### src/rtl/mul4_seq_ctrl_pkg.sv
// ============================================================================
// Module      : mul4_seq_ctrl_pkg
// Description : Shared widths, FSM state type and step helpers for mul4_seq_ctrl.
// Revision    : 1.0 - initial release
// ============================================================================
`default_nettype none

package mul4_seq_ctrl_pkg;

    localparam int OP_W   = 4;
    localparam int PROD_W = 8;
    localparam int ST_W   = 3;

    typedef enum logic [ST_W-1:0] {
        S_IDLE = 3'd0,
        S_PP0  = 3'd1,
        S_PP1  = 3'd2,
        S_PP2  = 3'd3,
        S_PP3  = 3'd4,
        S_DONE = 3'd5
    } state_t;

    // Left shift 2*(i+j) applied to the partial product of each step.
    function automatic logic [2:0] pp_shift(input state_t s);
        case (s)
            S_PP1, S_PP2: pp_shift = 3'd2;
            S_PP3:        pp_shift = 3'd4;
            default:      pp_shift = 3'd0;
        endcase
    endfunction

endpackage

`default_nettype wire

### src/rtl/mul4_seq_ctrl_pp2x2.sv
// ============================================================================
// Module      : pp2x2
// Description : Combinational 2x2 -> 4-bit multiplier from AND gates and half adders.
// Revision    : 1.0 - initial release
// ============================================================================
`default_nettype none

module pp2x2 (
    input  logic [1:0] i_x,
    input  logic [1:0] i_y,
    output logic [3:0] o_p
);

    logic w_x0y0;
    logic w_x1y0;
    logic w_x0y1;
    logic w_x1y1;
    logic w_c1;

    assign w_x0y0 = i_x[0] & i_y[0];
    assign w_x1y0 = i_x[1] & i_y[0];
    assign w_x0y1 = i_x[0] & i_y[1];
    assign w_x1y1 = i_x[1] & i_y[1];

    // Two half adders ripple the middle column carry into the top bits.
    assign w_c1   = w_x1y0 & w_x0y1;
    assign o_p[0] = w_x0y0;
    assign o_p[1] = w_x1y0 ^ w_x0y1;
    assign o_p[2] = w_x1y1 ^ w_c1;
    assign o_p[3] = w_x1y1 & w_c1;

endmodule

`default_nettype wire

### src/rtl/mul4_seq_ctrl.sv
// ============================================================================
// Module      : mul4_seq_ctrl
// Description : Handshaked 4x4 multiplier sharing one 2x2 unit over four steps.
// Revision    : 1.0 - initial release
// ============================================================================
`default_nettype none

module mul4_seq_ctrl
    import mul4_seq_ctrl_pkg::*;
#(
    parameter bit EARLY_ZERO = 1'b1
) (
    input  logic              clk,
    input  logic              rst_n,
    input  logic              i_in_valid,
    output logic              o_in_ready,
    input  logic [OP_W-1:0]   i_a,
    input  logic [OP_W-1:0]   i_b,
    output logic              o_out_valid,
    input  logic              i_out_ready,
    output logic [PROD_W-1:0] o_p,
    output logic              o_busy
);

    state_t              r_state;
    logic [OP_W-1:0]     r_a;
    logic [OP_W-1:0]     r_b;
    logic [PROD_W-1:0]   r_acc;
    logic                r_out_valid;
    logic                r_busy;

    logic                w_accept;
    logic                w_zero_op;
    logic [1:0]          w_a_half;
    logic [1:0]          w_b_half;
    logic [3:0]          w_pp;
    logic [PROD_W-1:0]   w_addend;
    logic [PROD_W-1:0]   w_sum;

    assign o_in_ready = (r_state == S_IDLE) || ((r_state == S_DONE) && i_out_ready);
    assign w_accept   = i_in_valid && o_in_ready;
    assign w_zero_op  = (i_a == '0) || (i_b == '0);

    // Step order: PP0=(lo,lo), PP1=(hi,lo), PP2=(lo,hi), PP3=(hi,hi).
    always_comb begin
        w_a_half = r_a[1:0];
        w_b_half = r_b[1:0];
        case (r_state)
            S_PP1: w_a_half = r_a[3:2];
            S_PP2: w_b_half = r_b[3:2];
            S_PP3: begin
                w_a_half = r_a[3:2];
                w_b_half = r_b[3:2];
            end
            default: ;
        endcase
    end

    pp2x2 u_pp2x2 (
        .i_x (w_a_half),
        .i_y (w_b_half),
        .o_p (w_pp)
    );

    assign w_addend = {4'b0000, w_pp} << pp_shift(r_state);
    assign w_sum    = r_acc + w_addend;

    always_ff @(posedge clk or negedge rst_n) begin
        if (!rst_n) begin
            r_state     <= S_IDLE;
            r_a         <= '0;
            r_b         <= '0;
            r_acc       <= '0;
            r_out_valid <= 1'b0;
            r_busy      <= 1'b0;
        end else if (w_accept) begin
            // Accept only occurs in IDLE or in DONE while the old result pops.
            r_a    <= i_a;
            r_b    <= i_b;
            r_acc  <= '0;
            r_busy <= 1'b1;
            if (EARLY_ZERO && w_zero_op) begin
                r_state     <= S_DONE;
                r_out_valid <= 1'b1;
            end else begin
                r_state     <= S_PP0;
                r_out_valid <= 1'b0;
            end
        end else begin
            case (r_state)
                S_PP0: begin
                    r_acc   <= w_sum;
                    r_state <= S_PP1;
                end
                S_PP1: begin
                    r_acc   <= w_sum;
                    r_state <= S_PP2;
                end
                S_PP2: begin
                    r_acc   <= w_sum;
                    r_state <= S_PP3;
                end
                S_PP3: begin
                    r_acc       <= w_sum;
                    r_state     <= S_DONE;
                    r_out_valid <= 1'b1;
                end
                S_DONE: begin
                    if (i_out_ready) begin
                        r_state     <= S_IDLE;
                        r_out_valid <= 1'b0;
                        r_busy      <= 1'b0;
                    end
                end
                S_IDLE: ;
                default: begin
                    r_state     <= S_IDLE;
                    r_out_valid <= 1'b0;
                    r_busy      <= 1'b0;
                end
            endcase
        end
    end

    assign o_out_valid = r_out_valid;
    assign o_p         = r_acc;
    assign o_busy      = r_busy;

endmodule

`default_nettype wire

### config.mk
export PLATFORM = ihp-sg13g2
export DESIGN_NAME = mul4_seq_ctrl
export DESIGN_NICKNAME = d
export VERILOG_FILES = /design/src/rtl/mul4_seq_ctrl_pkg.sv /design/src/rtl/mul4_seq_ctrl_pp2x2.sv /design/src/rtl/mul4_seq_ctrl.sv
export SDC_FILE = /design/constraint.sdc
export NUM_CORES = 1
export LEC_CHECK = 0
export BUFFER_PORTS_ARGS = -buffer_cell sg13g2_buf_2
export CAP_MARGIN = 20
export CORE_ASPECT_RATIO = 1.25
export CORE_MARGIN = 20
export CORE_UTILIZATION = 29
export CTS_CLUSTER_SIZE = 7
export DETAILED_ROUTE_END_ITERATION = 16
export HOLD_SLACK_MARGIN = 0.1
export PLACE_DENSITY_LB_ADDON = 0.25
export SYNTH_ARGS = -nofsm -noshare
export SYNTH_HDL_FRONTEND = slang
export SYNTH_HIERARCHICAL = 1
export SYNTH_SLANG_ARGS = --single-unit
### constraint.sdc
create_clock -name clk -period 2.8 [get_ports clk]
set_input_delay 0.14 -clock clk [delete_from_list [all_inputs] [get_ports clk]]
set_output_delay 0.14 -clock clk [all_outputs]
set_load 0.02 [all_outputs]
# [Word-level counts from Yosys, hierarchy flattened]
# Cells that the tools add are included.
[word_totals] word_cells=57 regBits=21 in_bits=12 out_inout_bits=11
[classes] addsub=1 n_eq_ne=9 reduce_logical=17 bitwise=8 mux=15 n_shift=1
[op_table] cell="3-bit one-hot mux with 6 select lines" n=1
[op_table] cell="8-bit 2-to-1 mux" n=2
[op_table] cell="3-bit 2-to-1 mux" n=3
[op_table] cell="8-bit adder" n=1
[op_table] cell="4-bit zero test" n=2
[op_table] cell="4-bit OR reduction" n=2
[op_table] cell="4-bit by 3-bit << shifter with 8-bit output" n=1
[op_table] cell="1-bit bitwise AND" n=6
[op_table] cell="3-bit by 2-bit equality test with 1-bit output (second input constant)" n=2
[op_table] cell="3-bit equality test (second input constant)" n=2
[op_table] cell="3-bit one-hot mux with 2 select lines" n=1
[op_table] cell="2-bit AND reduction" n=3
[op_table] cell="2-bit OR reduction" n=3
[op_table] cell="5-bit OR reduction" n=1
[op_table] cell="1-bit 2-to-1 mux" n=4
[op_table] cell="2-bit 2-to-1 mux" n=2
[op_table] cell="2-bit by 1-bit != test with 1-bit output (second input constant)" n=2
[op_table] cell="3-bit by 1-bit equality test with 1-bit output (second input constant)" n=1
[op_table] cell="3-bit zero test" n=1
[op_table] cell="3-bit != test (second input constant)" n=1
[op_table] cell="1-bit one-hot mux with 3 select lines" n=1
[op_table] cell="1-bit logical AND" n=2
[op_table] cell="1-bit logical OR" n=2
[op_table] cell="2-bit != test (second input constant)" n=1
[op_table] cell="3 further kinds" n=4

# [Logic depth before layout (Yosys ltp)]
# Gate-level depths: netlist of the first run.
[depth] depth_word=10 depth_mapped=18

# [Modules after synthesis]
# Netlist of the first run, hierarchy kept.
[by_module_without_submodules] mod="mul4_seq_ctrl" area_each_um2=2866.4 seq_area_each_um2=1028.8 cells_per_inst=205 n_inst=1
[by_module_without_submodules] mod="pp2x2" area_each_um2=74.4 seq_area_each_um2=0.0 cells_per_inst=8 n_inst=1

# [Worst setup path before layout of the first run]
# No wires, ideal clock.
[synth_path] path_type="register to register" from="register r_state[0]" to="register r_acc[6] (netlist: o_p[6])" stages_incl_launch_ff=17 setup_time_ns=0.117 arrival_time_ns=1.998 setup_slack_ns=0.685 synth_period_minus_slack_ns=2.115 path_cell_list="dfrbpq_1 buf_1 nand2_1 inv_1 a21oi_1 a221oi_1 inv_1 and2_2 nor2_1 inv_1 o21ai_1 and2_1 a221oi_1 a221oi_1 mux2_1 nand2_1 a21o_1"
[synth_lines] item="from (decl)" line_no="mul4_seq_ctrl.sv:25" text="state_t r_state;"
[synth_lines] item="from (signal assigned)" line_no="mul4_seq_ctrl.sv:70" text="r_state <= S_IDLE;"
[synth_lines] item="from (signal assigned)" line_no="mul4_seq_ctrl.sv:83" text="r_state <= S_DONE;"
[synth_lines] item="from (signal assigned)" line_no="mul4_seq_ctrl.sv:86" text="r_state <= S_PP0;"
[synth_lines] item="3-bit equality test / 3-bit by 2-bit equality test with 1-bit output (equally long branches)" line_no="mul4_seq_ctrl.sv:48" text="case (r_state)"
[synth_lines] item="2-bit OR reduction (no line) (*)"
[synth_lines] item="2-bit 2-to-1 mux (*)" line_no="mul4_seq_ctrl.sv:48"
[synth_lines] item="named net w_b_half[0]" line_no="mul4_seq_ctrl.sv:35" text="logic [1:0] w_b_half;"
[synth_lines] item="1-bit bitwise AND (*)" line_no="mul4_seq_ctrl_pp2x2.sv:20" text="assign w_x0y0 = i_x[0] & i_y[0];"
[synth_lines] item="named net u_pp2x2.w_x0y0" line_no="mul4_seq_ctrl_pp2x2.sv:14" text="logic w_x0y0;"
[synth_lines] item="4-bit by 3-bit << shifter with 8-bit output (*)" line_no="mul4_seq_ctrl.sv:65" text="assign w_addend = {4'b0000, w_pp} << pp_shift(r_state);"
[synth_lines] item="8-bit adder (*)" line_no="mul4_seq_ctrl.sv:66" text="assign w_sum = r_acc + w_addend;"
[synth_lines] item="8-bit 2-to-1 mux (*)" line_no="mul4_seq_ctrl.sv:90" text="case (r_state)"
[synth_lines] item="8-bit 2-to-1 mux (*)" line_no="mul4_seq_ctrl.sv:76" text="end else if (w_accept) begin"
[synth_lines] item="to (signal assigned)" line_no="mul4_seq_ctrl.sv:92" text="r_acc <= w_sum;"
[synth_lines] item="to (signal assigned)" line_no="mul4_seq_ctrl.sv:96" text="r_acc <= w_sum;"
[synth_lines] item="to (signal assigned)" line_no="mul4_seq_ctrl.sv:100" text="r_acc <= w_sum;"
[synth_lines] item="to (decl)" line_no="mul4_seq_ctrl.sv:28" text="logic [PROD_W-1:0] r_acc;"
# The timed path passes the listed nets; every way through them passes the cells marked *. The select of a mux whose other input is x is not followed.
# A chain may end at the register's enable or synchronous reset.

# [Worst setup path after layout of the first run]
[layout_path] from="register r_state[1]" to="register r_acc[5] (netlist: o_p[5])"
[layout_lines] item="3-bit equality test / 3-bit by 2-bit equality test with 1-bit output (equally long branches)" line_no="mul4_seq_ctrl.sv:48"
[layout_lines] item="2-bit OR reduction (no line) (*)"
[layout_lines] item="2-bit 2-to-1 mux (*)" line_no="mul4_seq_ctrl.sv:48"
[layout_lines] item="named net w_b_half[0]" line_no="mul4_seq_ctrl.sv:35"
[layout_lines] item="1-bit bitwise AND (*)" line_no="mul4_seq_ctrl_pp2x2.sv:20"
[layout_lines] item="named net w_pp[0]" line_no="mul4_seq_ctrl.sv:36" text="logic [3:0] w_pp;"
[layout_lines] item="4-bit by 3-bit << shifter with 8-bit output (*)" line_no="mul4_seq_ctrl.sv:65"
[layout_lines] item="8-bit adder (*)" line_no="mul4_seq_ctrl.sv:66"
[layout_lines] item="8-bit 2-to-1 mux (*)" line_no="mul4_seq_ctrl.sv:90"
[layout_lines] item="8-bit 2-to-1 mux (*)" line_no="mul4_seq_ctrl.sv:76"
# Marks and branches as above.

==> key figures, run 1 <==
Status
  • Status: finished clean

Die
  • Total core area: approximately 9800 sq um
  • Placement Rows: 29
  • I/O pin cnt: 23
  • Die area: 19800 sq um
  • # Taps: 0
  • Die Y: approximately 150 um
  • Die Width: 130 um
  • Starting density of the core: approximately 30%

STA
  • Slew HR: 85.3%
  • Worst slew pin tran: between 0.3 and 0.4 ns
  • Pins over their fanout limit: 0
  • TNS Setup: 0 ns
  • Tmin final: between 2 and 2.5 ns
  • Peak Freq: approximately 0.43 GHz
  • RSZ-0062 raised after global routing: no
  • Crit share post-route: a little over four fifths
  • Clk_skew: a little over 0.007 ns
  • Final setup vio count: 0
  • Max-slew violations: 0
  • Fin. Hold Viols: 0

Pwr
  • Gate power share: roughly 54%
  • Clock power share: about 8.0%
  • Leakage dissipation: between 0.4 and 0.5 uW
  • Sw frac: between 30 and 40%
  • Sequential Power Share: roughly two fifths
  • Max rail drop VDD: ~5.2 mV
  • Internal power: ~1100 uW
  • Switching power of the nets: between 600 and 700 uW
  • PD cells: between 500 and 600 nW/um^2

Clock network
  • # hold bufs at CTS: 0
  • Clock Path Buffers: 2
  • CTS buffer count: 5
  • Clock Tree Root: buf_4
  • Post-CTS Resized: 0
  • Clk pin slew, worst setup/hold paths: roughly 0.050 ns
  • Setup bufs post-CTS: 0
  • Clock Sinks: 21
  • # H-tree levels: 2
  • CTS tree: done
  • Worst-skew pair later-pin latency: about 0.19 ns

Yosys
  • Post-Synthesis Net Count: ~230
  • Synthesized area per cell: between 10 and 15 sq um
  • Synth unique cells: 29
  • Post-synthesis sequential area ratio: roughly a third
  • Yosys warnings: 4
  • Ys flop type: dfrbpq_1
  • #FFs+latches synth: 21
  • Mapped Cells: around 210
  • Netlist Area Pre-Place: around 2900 sq um

Global route
  • Largest net degree at the start of global routing: 9
  • Overflow after GRT: 0
  • Vias in the first global route: 1529
  • First-pass GRT wire length: 9240 um
  • Initial antenna violation count: 0
  • GRT Util Overall: 4.07%

Worst setup path
  • Critical Path AT: roughly 2.4 ns
  • WP buf/inv: 4
  • Worst EP required: 2.88 ns
  • CP endpoint kind: register
  • CP Launch Type: register
  • Slowest CP cell: dfrbpq_1
  • Most Frequent Cell on Critical Path: inv_1
  • Worst setup path class: register to register
  • Critical path's largest stage delay: between 0.2 and 0.25 ns
  • CP top delay family: compound AO/OA/AOI/OAI gates
  • Maximum fanout along the worst path: 8
  • Worst path cell trace: buf_1 > inv_1 > a22oi_1 > nor2_1 > a221oi_1 > inv_1 > and2_2 > and3_1 > inv_1 > o21ai_1 > and2_1 > a221oi_1 > a22oi_1 > xor2_1 > a21o_1 > mux2_1

Layout
  • Fin nets: around 260
  • Fill cell count: 690
  • Layout area overhead: 9.93%
  • Layout cell share with drive strength beyond 1: about an eighth
  • Post-Layout Inst Area: 3230 sq um
  • # diodes: 0

Placement
  • Half-perimeter wire length after placement: between 4000 and 5000 um
  • GP Congestion: ~0.50
  • Post-Place Cell Area: 3140 sq um
  • Port bufs: 22

Hold path
  • Hold WC Path Type: input pin to register

Flow run
  • Max Cap Viol: 0

Drt
  • DRT iter0 DRCs: around 100
  • Via/cell ratio: 6.21
  • WL/cell: 23.0 um
  • DRT antenna net count: 0
  • Post-route DRC: 0
  • Via Count: 1533
  • TritonRoute pass-1 iters: 4
  • DRT Wirelength: approximately 5700 um
-- metrics by stage --
step / setup WS [ns] / hold slack, ns / total power [uW] / util, % / std cells
floorplan: 0.685 / 0.237 / 1410 / - / 213
global placement: 0.519 / 0.298 / 1630 / 32.0 / 239
CTS: 0.461 / 0.132 / 1770 / 32.9 / 247
detailed placement: 0.479 / 0.304 / 1630 / 32.0 / 239
global route: 0.237 / 0.128 / 1890 / 32.9 / 247
finish: 0.459 / 0.142 / 1750 / 32.9 / 247
-- final timing paths --
path	cells after the start	end	slack (ns)	startpoint
worst max-delay path	16	o_p[5]$_DFFE_PN0P_	0.46	r_state[1]$_DFFE_PN0P_
min in group asynchronous	1	o_out_valid$_DFFE_PN0P_	0.19	rst_n
worst min-delay path	2	r_a[1]$_DFFE_PN0P_	0.14	i_a[1]
worst min register to register	1	o_out_valid$_DFFE_PN0P_	0.31	o_out_valid$_DFFE_PN0P_
max in group asynchronous	2	o_p[3]$_DFFE_PN0P_	2.31	rst_n
worst max register to register	16	o_p[5]$_DFFE_PN0P_	0.46	r_state[1]$_DFFE_PN0P_
-- layout make-up --
type                    instances  area [sq um]  share of cell area, %
inverters                      13          70.8                   2.19
clock buffers                   5          72.6                   2.24
multi-input cells             170          1750                   54.2
repair buffers                 35           294                   9.09
clock inverters                 3          16.3                  0.505
flip-flops and latches         21          1030                   31.8
-- routing by layer --
metal	global-route usage, %	vias to the layer above	wire (um)
Metal1	-	835	-
Metal2	10.4	686	3120
Metal3	6.41	12	2480
Metal4	0	0	84
Metal5	0	-	0
-- cell usage after synthesis, types with 5 or more instances --
| cell type | count | area share (%) |
|---|---|---|
| buf_1 | 6 | 1.5 |
| nor3_1 | 5 | 1.5 |
| a221oi_1 | 6 | 3.0 |
| mux2_1 | 13 | 8.0 |
| nor2b_1 | 5 | 1.5 |
| a21o_1 | 7 | 3.0 |
| inv_1 | 13 | 2.4 |
| a22oi_1 | 10 | 3.7 |
| o21ai_1 | 28 | 8.6 |
| nand2_1 | 18 | 4.4 |
| and2_1 | 8 | 2.5 |
| nor2_1 | 25 | 6.2 |
| nand3_1 | 7 | 2.2 |
| xnor2_1 | 6 | 3.0 |
| xor2_1 | 5 | 2.5 |
| a21oi_1 | 11 | 3.4 |
| dfrbpq_1 | 21 | 35 |
-- placed cells by master, fill, tap and decap left out --
cell and n:
xor2_1 5, inv_1 16, a22oi_1 10, xnor2_1 6, and2_2 1, buf_4 5, nand3_1 7, o21ai_1 28
nor4_1 2, buf_2 22, a21oi_1 11, nand4_1 4, nor2_1 25, dfrbpq_1 21, buf_1 13, mux2_1 13
a21o_1 7, and2_1 8, nor2b_1 5, and3_1 1, or2_1 1, or3_1 1, a221oi_1 6, nor2b_2 2
nand2_1 18, or4_1 1, nand2b_1 3, nor3_1 5
-- state kept, by name, indices dropped and copies added (netlist names) --
| signal | cells |
|---|---|
| o_busy | 1 |
| o_out_valid | 1 |
| r_state | 3 |
| r_b | 4 |
| o_p | 8 |
| r_a | 4 |
-- power by group through the flow --
stage,registers (uW),logic [uW],clock network (uW)
finish,667,945,140
CTS,670,952,146
global route,683,1060,155
floorplan,678,736,0
global placement,678,950,0
detailed placement,675,950,0
-- logic make-up (layout without fill, tap and decap cells) --
kind of cell | Yosys count | in the layout | share of synthesized area, %
and+or+nand+nor | 84 | 84 | 24.4
muxes | 13 | 13 | 8.02
buffers and inverters | 22 | 56 | 5.49
AOI/OAI and AO/OA | 62 | 62 | 21.7
xor gates and xnor gates | 11 | 11 | 5.43
DFF | 21 | 21 | 35.0
No activity file was read; power rests on OpenSTA's default activity.
==> run 2, diff against run 1 <==
--- a/config.mk
+++ b/config.mk
@@ -5,6 +5,7 @@
 export SDC_FILE = /design/constraint.sdc
 export NUM_CORES = 1
 export LEC_CHECK = 0
+export ABC_AREA = 1
 export BUFFER_PORTS_ARGS = -buffer_cell sg13g2_buf_2
 export CAP_MARGIN = 20
 export CORE_ASPECT_RATIO = 1.25
==> constraint.sdc (replaced) <==
create_clock -name clk -period 2.45 [get_ports clk]
set_input_delay 0.1225 -clock clk [delete_from_list [all_inputs] [get_ports clk]]
set_output_delay 0.1225 -clock clk [all_outputs]
set_load 0.02 [all_outputs]
==> run 2 against run 1 <==
Effect of this change: register-to-register slack worse by 0.24 ns; largest cell class unchanged; worst setup slack worse by 0.24 ns; critical path type unchanged; final cell count down 18%; sequential share of layout area up 6.8 points; fmax up 5.0%; sequential power up 15%; via count down 29%; global-route usage down 0.65 points; clock skew down 0.0033 ns; core utilization up 2.3 points; clock power up 14%; critical endpoint is now o_p[7]$_DFFE_PN0P_.
==> key figures, run 2 <==
Worst setup path
  • Critical Path AT: 2.31 ns (-0.11 ns)
  • Worst path cell trace: inv_4 > nor2_2 > nand2b_1 > nand2_1 > mux2_1 > nand2_2 > xor2_1 > inv_1 > a21oi_1 > a21oi_1 > o21ai_1 > nand2_2 > nand2_2 > nand2_2 > nand2_2 > nand2_2 > nand2_2 > nand2_2 > nand2_2 > nand2_2 > nand3_1 > nand3_1 > nand2_1
  • Most Frequent Cell on Critical Path: nand2_2
  • Maximum fanout along the worst path: 6 (-2)
  • Worst EP required: 2.53 ns (-0.35 ns)
  • Slowest CP cell: dfrbpq_1
  • Worst setup path class: register to register
  • Critical path's largest stage delay: 0.25 ns (+0.03 ns)
  • CP top delay family: simple AND/OR/NAND/NOR gates
  • CP endpoint kind: register
  • WP buf/inv: 2 (-2)
  • CP Launch Type: register

Yosys
  • Mapped Cells: 170 (-20%)
  • Synth cell count leaders: nand2_1 (27), dfrbpq_1 (21), inv_1 (19)
  • Ys flop type: dfrbpq_1
  • Post-Synthesis Net Count: 182 (-19%)
  • #FFs+latches synth: 21 (unchanged)
  • Synth unique cells: 22 (-24%)
  • Post-synthesis sequential area ratio: 43.5% (+8.5 points)
  • Synthesized area per cell: 13.9 sq um (+0.71%)
  • Netlist Area Pre-Place: 2360 sq um (-20%)
  • Synth area leaders: dfrbpq_1 (44%), nand2_1 (8.3%), nand2_2 (7.4%)
  • Share of the synthesized area in the top cell type: 43.5% (+8.5 points)
  • Top-count cell post-synth: nand2_1
  • Yosys warnings: 4 (unchanged)
  • Post-synth top area cell: dfrbpq_1

STA
  • Final setup vio count: 0 (unchanged)
  • Pins over their fanout limit: 0 (unchanged)
  • Tmin final: 2.23 ns (-0.111 ns)
  • Max-slew violations: 0 (unchanged)
  • Fin. Hold Viols: 0 (unchanged)
  • Peak Freq: 0.448 GHz (+5.0%)
  • Slew HR: 87.5% (+2.2 points)
  • Crit share post-route: 91.0% (+7.4 points)
  • Clk_skew: 0.00374 ns (-0.00333 ns)
  • Worst slew pin tran: 0.313 ns (-0.0551 ns)

Global route
  • Vias in the first global route: 1094 (-28%)
  • Overflow after GRT: 0 (unchanged)
  • Initial antenna violation count: 0 (unchanged)
  • First-pass GRT wire length: 6360 um (-31%)
  • Largest net degree at the start of global routing: 9 (unchanged)
  • GRT Util Overall: 3.42% (-0.65 points)

Die
  • Total core area: 7580 sq um (-23%)
  • I/O pin cnt: 23 (unchanged)
  • Die Y: 141 um (-7.6%)
  • Starting density of the core: 31.2% (+1.3 points)
  • Die Width: 121 um (-7.2%)
  • # Taps: 0 (unchanged)
  • Placement Rows: 25 (-14%)
  • Die area: 17000 sq um (-14%)

Placement
  • GP Congestion: 0.498 (+0.16%)
  • Placed Cells: 195 (-18%)
  • Half-perimeter wire length after placement: 3220 um (-29%)
  • Port bufs: 22 (unchanged)

Status
  • Status: finished clean

Drt
  • TritonRoute pass-1 iters: 4 (unchanged)
  • Post-route DRC: 0 (unchanged)
  • Via/cell ratio: 5.35 (-14%)
  • DRT Wirelength: 4010 um (-29%)
  • DRT antenna net count: 0 (unchanged)
  • DRT iter0 DRCs: 29 (-71%)
  • WL/cell: 19.7 um (-14%)
  • Via Count: 1086 (-29%)

Clock network
  • Clock Tree Root: buf_4
  • Worst-skew pair later-pin latency: 0.19 ns (about the same)
  • CTS buffer count: 5 (unchanged)
  • # H-tree levels: 2 (unchanged)
  • Clock Path Buffers: 2 (unchanged)
  • CTS tree: done
  • Clock Sinks: 21 (unchanged)
  • Clk pin slew, worst setup/hold paths: 0.05 ns (about the same)

Layout
  • Fin nets: 214 (-17%)
  • Most frequent cells in the layout: nand2_1 (27), inv_1 (22), buf_2 (22), dfrbpq_1 (21)
  • Non-Filler Instances: 203 (-18%)
  • Fill cell count: 529 (-23%)
  • Layout area overhead: 12.7%
  • Fin util: 35.2% (+2.3 points)
  • Layout cell share with drive strength beyond 1: 24.6% (+12 points)
  • Largest register FFs: 8 (unchanged)
  • # diodes: 0 (unchanged)
  • Commonest non-fill, non-tap cell in the layout: nand2_1

Hold path
  • Hold WC Path Type: input pin to register

Pwr
  • Max rail drop VDD: 3.04 mV (-42%)
  • PD cells: 635 nW/um^2 (+17%)
  • Leakage dissipation: 0.312 uW (-25%)

Flow run
  • Max Cap Viol: 0 (unchanged)
## run 2: stage by stage
stage | setup slack, ns | setup TNS [ns] | power, uW | hold WS, ns | instance area, sq um
3_3_place_gp | 0.282 | 0 | 1530 | 0.285 | 2570
4_1_cts | 0.238 | 0 | 1710 | 0.108 | 2660
2_1_floorplan | 0.412 | 0 | 1360 | 0.220 | 2360
5_1_grt | -0.00554 | -0.00554 | 1820 | 0.105 | 2660
6_report | 0.220 | 0 | 1690 | 0.110 | 2660
3_5_place_dp | 0.265 | 0 | 1540 | 0.283 | 2570
## run 2: timing repair
item,4_1_cts,5_1_grt
resized for setup,0,1
endpoints found under the setup margin,0,1
hold buffers,0,0
setup buffers,0,0
## run 2: per-layer routing
| layer | vias up | track usage [%] | wire length (um) |
|---|---|---|---|
| Metal3 | 12 | 5.36 | 1700 |
| Metal2 | 444 | 8.69 | 2270 |
| Metal4 | 0 | 0 | 40 |
| Metal5 | - | 0 | 0 |
| Metal1 | 630 | - | - |
## run 2: area by class of cell
class / instances / area, sq um / area share (%)
clock buffer: 5 / 72.6 / 2.72
clock inverter: 3 / 16.3 / 0.613
inverter: 22 / 129 / 4.84
multi-input combinational: 124 / 1170 / 44.1
sequential: 21 / 1030 / 38.6
timing repair buffer: 28 / 243 / 9.13
## run 2: kinds of logic (layout without fill, tap and decap cells)
group                     after synthesis  count (layout)  synth area share, %
buffers and inverters                  25              58                 7.06
xor gates and xnor gates                6               6                 3.68
DFF                                    21              21                 43.5
AOI/OAI and AO/OA                      28              28                 11.1
and+or+nand+nor                        86              86                 31.5
muxes                                   4               4                 3.07
## run 2: path summary, 6_finish.rpt
check,from,to,slack [ns],cells after the start
min in group asynchronous,rst_n,r_state[1]$_DFFE_PN0P_,0.16,1
setup reg to reg,r_state[1]$_DFFE_PN0P_,o_p[7]$_DFFE_PN0P_,0.22,23
hold reg to reg,r_b[1]$_DFFE_PN0P_,r_b[1]$_DFFE_PN0P_,0.29,2
setup / recovery,r_state[1]$_DFFE_PN0P_,o_p[7]$_DFFE_PN0P_,0.22,23
max in group asynchronous,rst_n,o_p[6]$_DFFE_PN0P_,1.98,2
hold / removal,i_b[0],r_b[0]$_DFFE_PN0P_,0.11,3
## run 2: report_power, final
group	switching (uW)	internal, uW
Combinational	462	300
Clock	81.0	78.9
Sequential	76.7	692
## run 2: tightest hold or removal path: stages
cell	delay, ns
buf_2	0.06
nor2_1	0.06
a21oi_1	0.03
==> run 3, diff against run 2 <==
--- a/config.mk
+++ b/config.mk
@@ -14,7 +14,9 @@
 export CTS_CLUSTER_SIZE = 7
 export DETAILED_ROUTE_END_ITERATION = 16
 export HOLD_SLACK_MARGIN = 0.1
+export MAX_ROUTING_LAYER = Metal4
 export PLACE_DENSITY_LB_ADDON = 0.25
+export SLEW_MARGIN = 5
 export SYNTH_ARGS = -nofsm -noshare
 export SYNTH_HDL_FRONTEND = slang
 export SYNTH_HIERARCHICAL = 1
==> run 3 against run 2 <==
Effect of this change: final cell count unchanged; first-iteration DRC count decreased by 14%; sequential cell count unchanged; critical path type unchanged.
==> key figures, run 3 (same netlist as run 2, synthesis figures left out) <==
Worst setup path
  • Worst EP required: 2.53 ns (about the same)
  • R2R cell count: 23 (unchanged)
  • Maximum fanout along the worst path: 6 (unchanged)
  • Worst path cell trace: inv_4 > nor2_2 > nand2b_1 > nand2_1 > mux2_1 > nand2_2 > xor2_1 > inv_1 > a21oi_1 > a21oi_1 > o21ai_1 > nand2_2 > nand2_2 > nand2_2 > nand2_2 > nand2_2 > nand2_2 > nand2_2 > nand2_2 > nand2_2 > nand3_1 > nand3_1 > nand2_1
  • Critical path's largest stage delay: 0.25 ns (about the same)
  • CP Launch Type: register
  • Worst setup path class: register to register
  • Critical Path AT: 2.28 ns (-0.03 ns)
  • Slowest CP cell: dfrbpq_1
  • Most Frequent Cell on Critical Path: nand2_2
  • RR Startpoint: r_state[1]$_DFFE_PN0P_
  • Reg2reg setup slack: 0.25 ns (+0.03 ns)
  • Critical R2R Capture: o_p[7]$_DFFE_PN0P_
  • CP endpoint kind: register

STA
  • Worst slew pin tran: 0.313 ns (+0.000534 ns)
  • Crit share post-route: 90.0% (-1.0 points)
  • Fin. Hold Viols: 0 (unchanged)
  • Clk_skew: 0.00397 ns (+0.000238 ns)
  • Tmin final: 2.20 ns (-0.0250 ns)
  • Peak Freq: 0.454 GHz (+1.1%)
  • TNS Setup: 0 ns (unchanged)
  • Final setup vio count: 0 (unchanged)
  • Max-slew violations: 0 (unchanged)
  • Slew HR: 87.5% (about the same)
  • Pins over their fanout limit: 0 (unchanged)
  • Fin Hold WS: 0.112 ns (+0.00196 ns)
  • RSZ-0062 raised after global routing: no

Placement
  • Half-perimeter wire length after placement: 3220 um (unchanged)
  • GP Congestion: 0.616 (+24%)
  • Port bufs: 22 (unchanged)
  • Post-Place Cell Area: 2570 sq um (unchanged)

Layout
  • Layout area overhead: 12.4%
  • # diodes: 0 (unchanged)
  • Multi-input gate area: 1170 sq um (-0.46%)
  • Commonest non-fill, non-tap cell in the layout: nand2_1
  • Seq. cell area: 1030 sq um (unchanged)
  • Fin nets: 214 (unchanged)
  • Post-Layout Inst Area: 2660 sq um (-0.20%)
  • Most frequent cells in the layout: nand2_1 (27), inv_1 (22), buf_2 (22), dfrbpq_1 (21)
  • Fill cell count: 527 (-0.38%)
  • Largest register FFs: 8 (unchanged)
  • Layout cell share with drive strength beyond 1: 24.1% (-0.49 points)
  • Fin util: 35.1% (-0.072 points)

Global route
  • Largest net degree at the start of global routing: 9 (unchanged)
  • Vias in the first global route: 1107 (+1.2%)
  • First-pass GRT wire length: 6340 um (-0.22%)
  • Overflow after GRT: 0 (unchanged)
  • Initial antenna violation count: 0 (unchanged)
  • GRT Util Overall: 4.74% (+1.3 points)

Hold path
  • Hold Path End: r_b[0]$_DFFE_PN0P_
  • Hold WC Path Type: input pin to register
  • Hold Crit Depth: 3 (unchanged)
  • Hold Path Origin: i_b[0]

Clock network
  • Clock Sinks: 21 (unchanged)
  • CTS buffer count: 5 (unchanged)
  • # H-tree levels: 2 (unchanged)
  • Worst-skew pair later-pin latency: 0.19 ns (about the same)
  • # hold bufs at CTS: 0 (unchanged)
  • Clock Tree Root: buf_4
  • Setup bufs post-CTS: 0 (unchanged)
  • CTS tree: done
  • Post-CTS Resized: 0 (unchanged)
  • Clk pin slew, worst setup/hold paths: 0.05 ns (about the same)
  • Clock Path Buffers: 2 (unchanged)

Pwr
  • Clock power share: 9.4% (about the same)
  • Design Power: 1690 uW (-0.26%)
  • Max rail drop VDD: 3.04 mV (about the same)
  • Leakage dissipation: 0.313 uW (+0.22%)
  • Sequential Power Share: 45.5% (about the same)
  • PD cells: 635 nW/um^2 (about the same)
  • Sw frac: 36.5% (-0.11 points)
  • Gate power share: 45.1% (about the same)
  • Internal power: 1070 uW (about the same)
  • Switching power of the nets: 617 uW (-0.54%)

Die
  • Placement Rows: 25 (unchanged)
  • Die Width: 121 um (unchanged)
  • Total core area: 7580 sq um (unchanged)
  • Starting density of the core: 31.2% (unchanged)
  • # Taps: 0 (unchanged)
  • Die Y: 141 um (unchanged)
  • Die area: 17000 sq um (unchanged)
  • I/O pin cnt: 23 (unchanged)

Drt
  • Via Count: 1089 (+0.28%)
  • TritonRoute pass-1 iters: 4 (unchanged)
  • Metal2 Routed Length: 2250 um (-0.84%)
  • WL/cell: 19.7 um (-0.12%)
  • DRT Wirelength: 4000 um (-0.12%)
  • Post-route DRC: 0 (unchanged)
  • Via/cell ratio: 5.36 (+0.28%)
  • DRT iter0 DRCs: 25 (-14%)
  • Detail Route Metal4 WL: 51 um (+28%)
  • Uppermost routed layer: Metal4
  • DRT antenna net count: 0 (unchanged)
  • Metal3 WL: 1710 um (+0.24%)

Flow run
  • Max Cap Viol: 0 (unchanged)

Status
  • Status: finished clean
[run 3: area by class of cell]
class                   count  area share, %
inverters                  22           4.85
clock inverters             3          0.614
flip-flops and latches     21           38.7
clock buffers               5           2.73
multi-input cells         124           44.0
repair buffers             28           9.15
[run 3: power by group through the flow]
stage | sequential [uW] | clock, uW | combinational [uW]
5_1_grt | 781 | 182 | 851
4_1_cts | 770 | 168 | 769
3_3_place_gp | 774 | 0 | 760
3_5_place_dp | 775 | 0 | 764
2_1_floorplan | 795 | 0 | 562
6_report | 768 | 159 | 761
[run 3: worst max-delay path by stage]
stage                           start                 end  cells after the start
2_1_floorplan  r_state[1]$_DFFE_PN0P_  o_p[7]$_DFFE_PN0P_                     24
3_3_place_gp   r_state[1]$_DFFE_PN0P_  o_p[7]$_DFFE_PN0P_                     23
5_1_grt        r_state[1]$_DFFE_PN0P_  o_p[7]$_DFFE_PN0P_                     24
6_report       r_state[1]$_DFFE_PN0P_  o_p[7]$_DFFE_PN0P_                     23
4_1_cts        r_state[1]$_DFFE_PN0P_  o_p[7]$_DFFE_PN0P_                     23
3_5_place_dp   r_state[1]$_DFFE_PN0P_  o_p[7]$_DFFE_PN0P_                     23
[run 3: per-stage QoR]
stage	std cells	worst slack, ns
3_3_place_gp	195	0.282
2_1_floorplan	170	0.412
6_report	203	0.245
5_1_grt	203	0.0000999
3_5_place_dp	195	0.265
4_1_cts	203	0.238
[run 3: per-layer routing]
layer | global-route usage (%) | vias to the layer above
Metal1 | - | 629
Metal2 | 8.66 | 448
Metal3 | 5.36 | 12
Metal4 | 0 | 0
Metal5 | - | -
[run 3: critical path, delay by kind of cell (launching register included)]
family          cells  cell delay [ns]
xor+xnor            1             0.12
flops               1             0.25
compound gates      3             0.34
mux                 1             0.20
simple gates       16             1.07
buf+inv             2             0.11
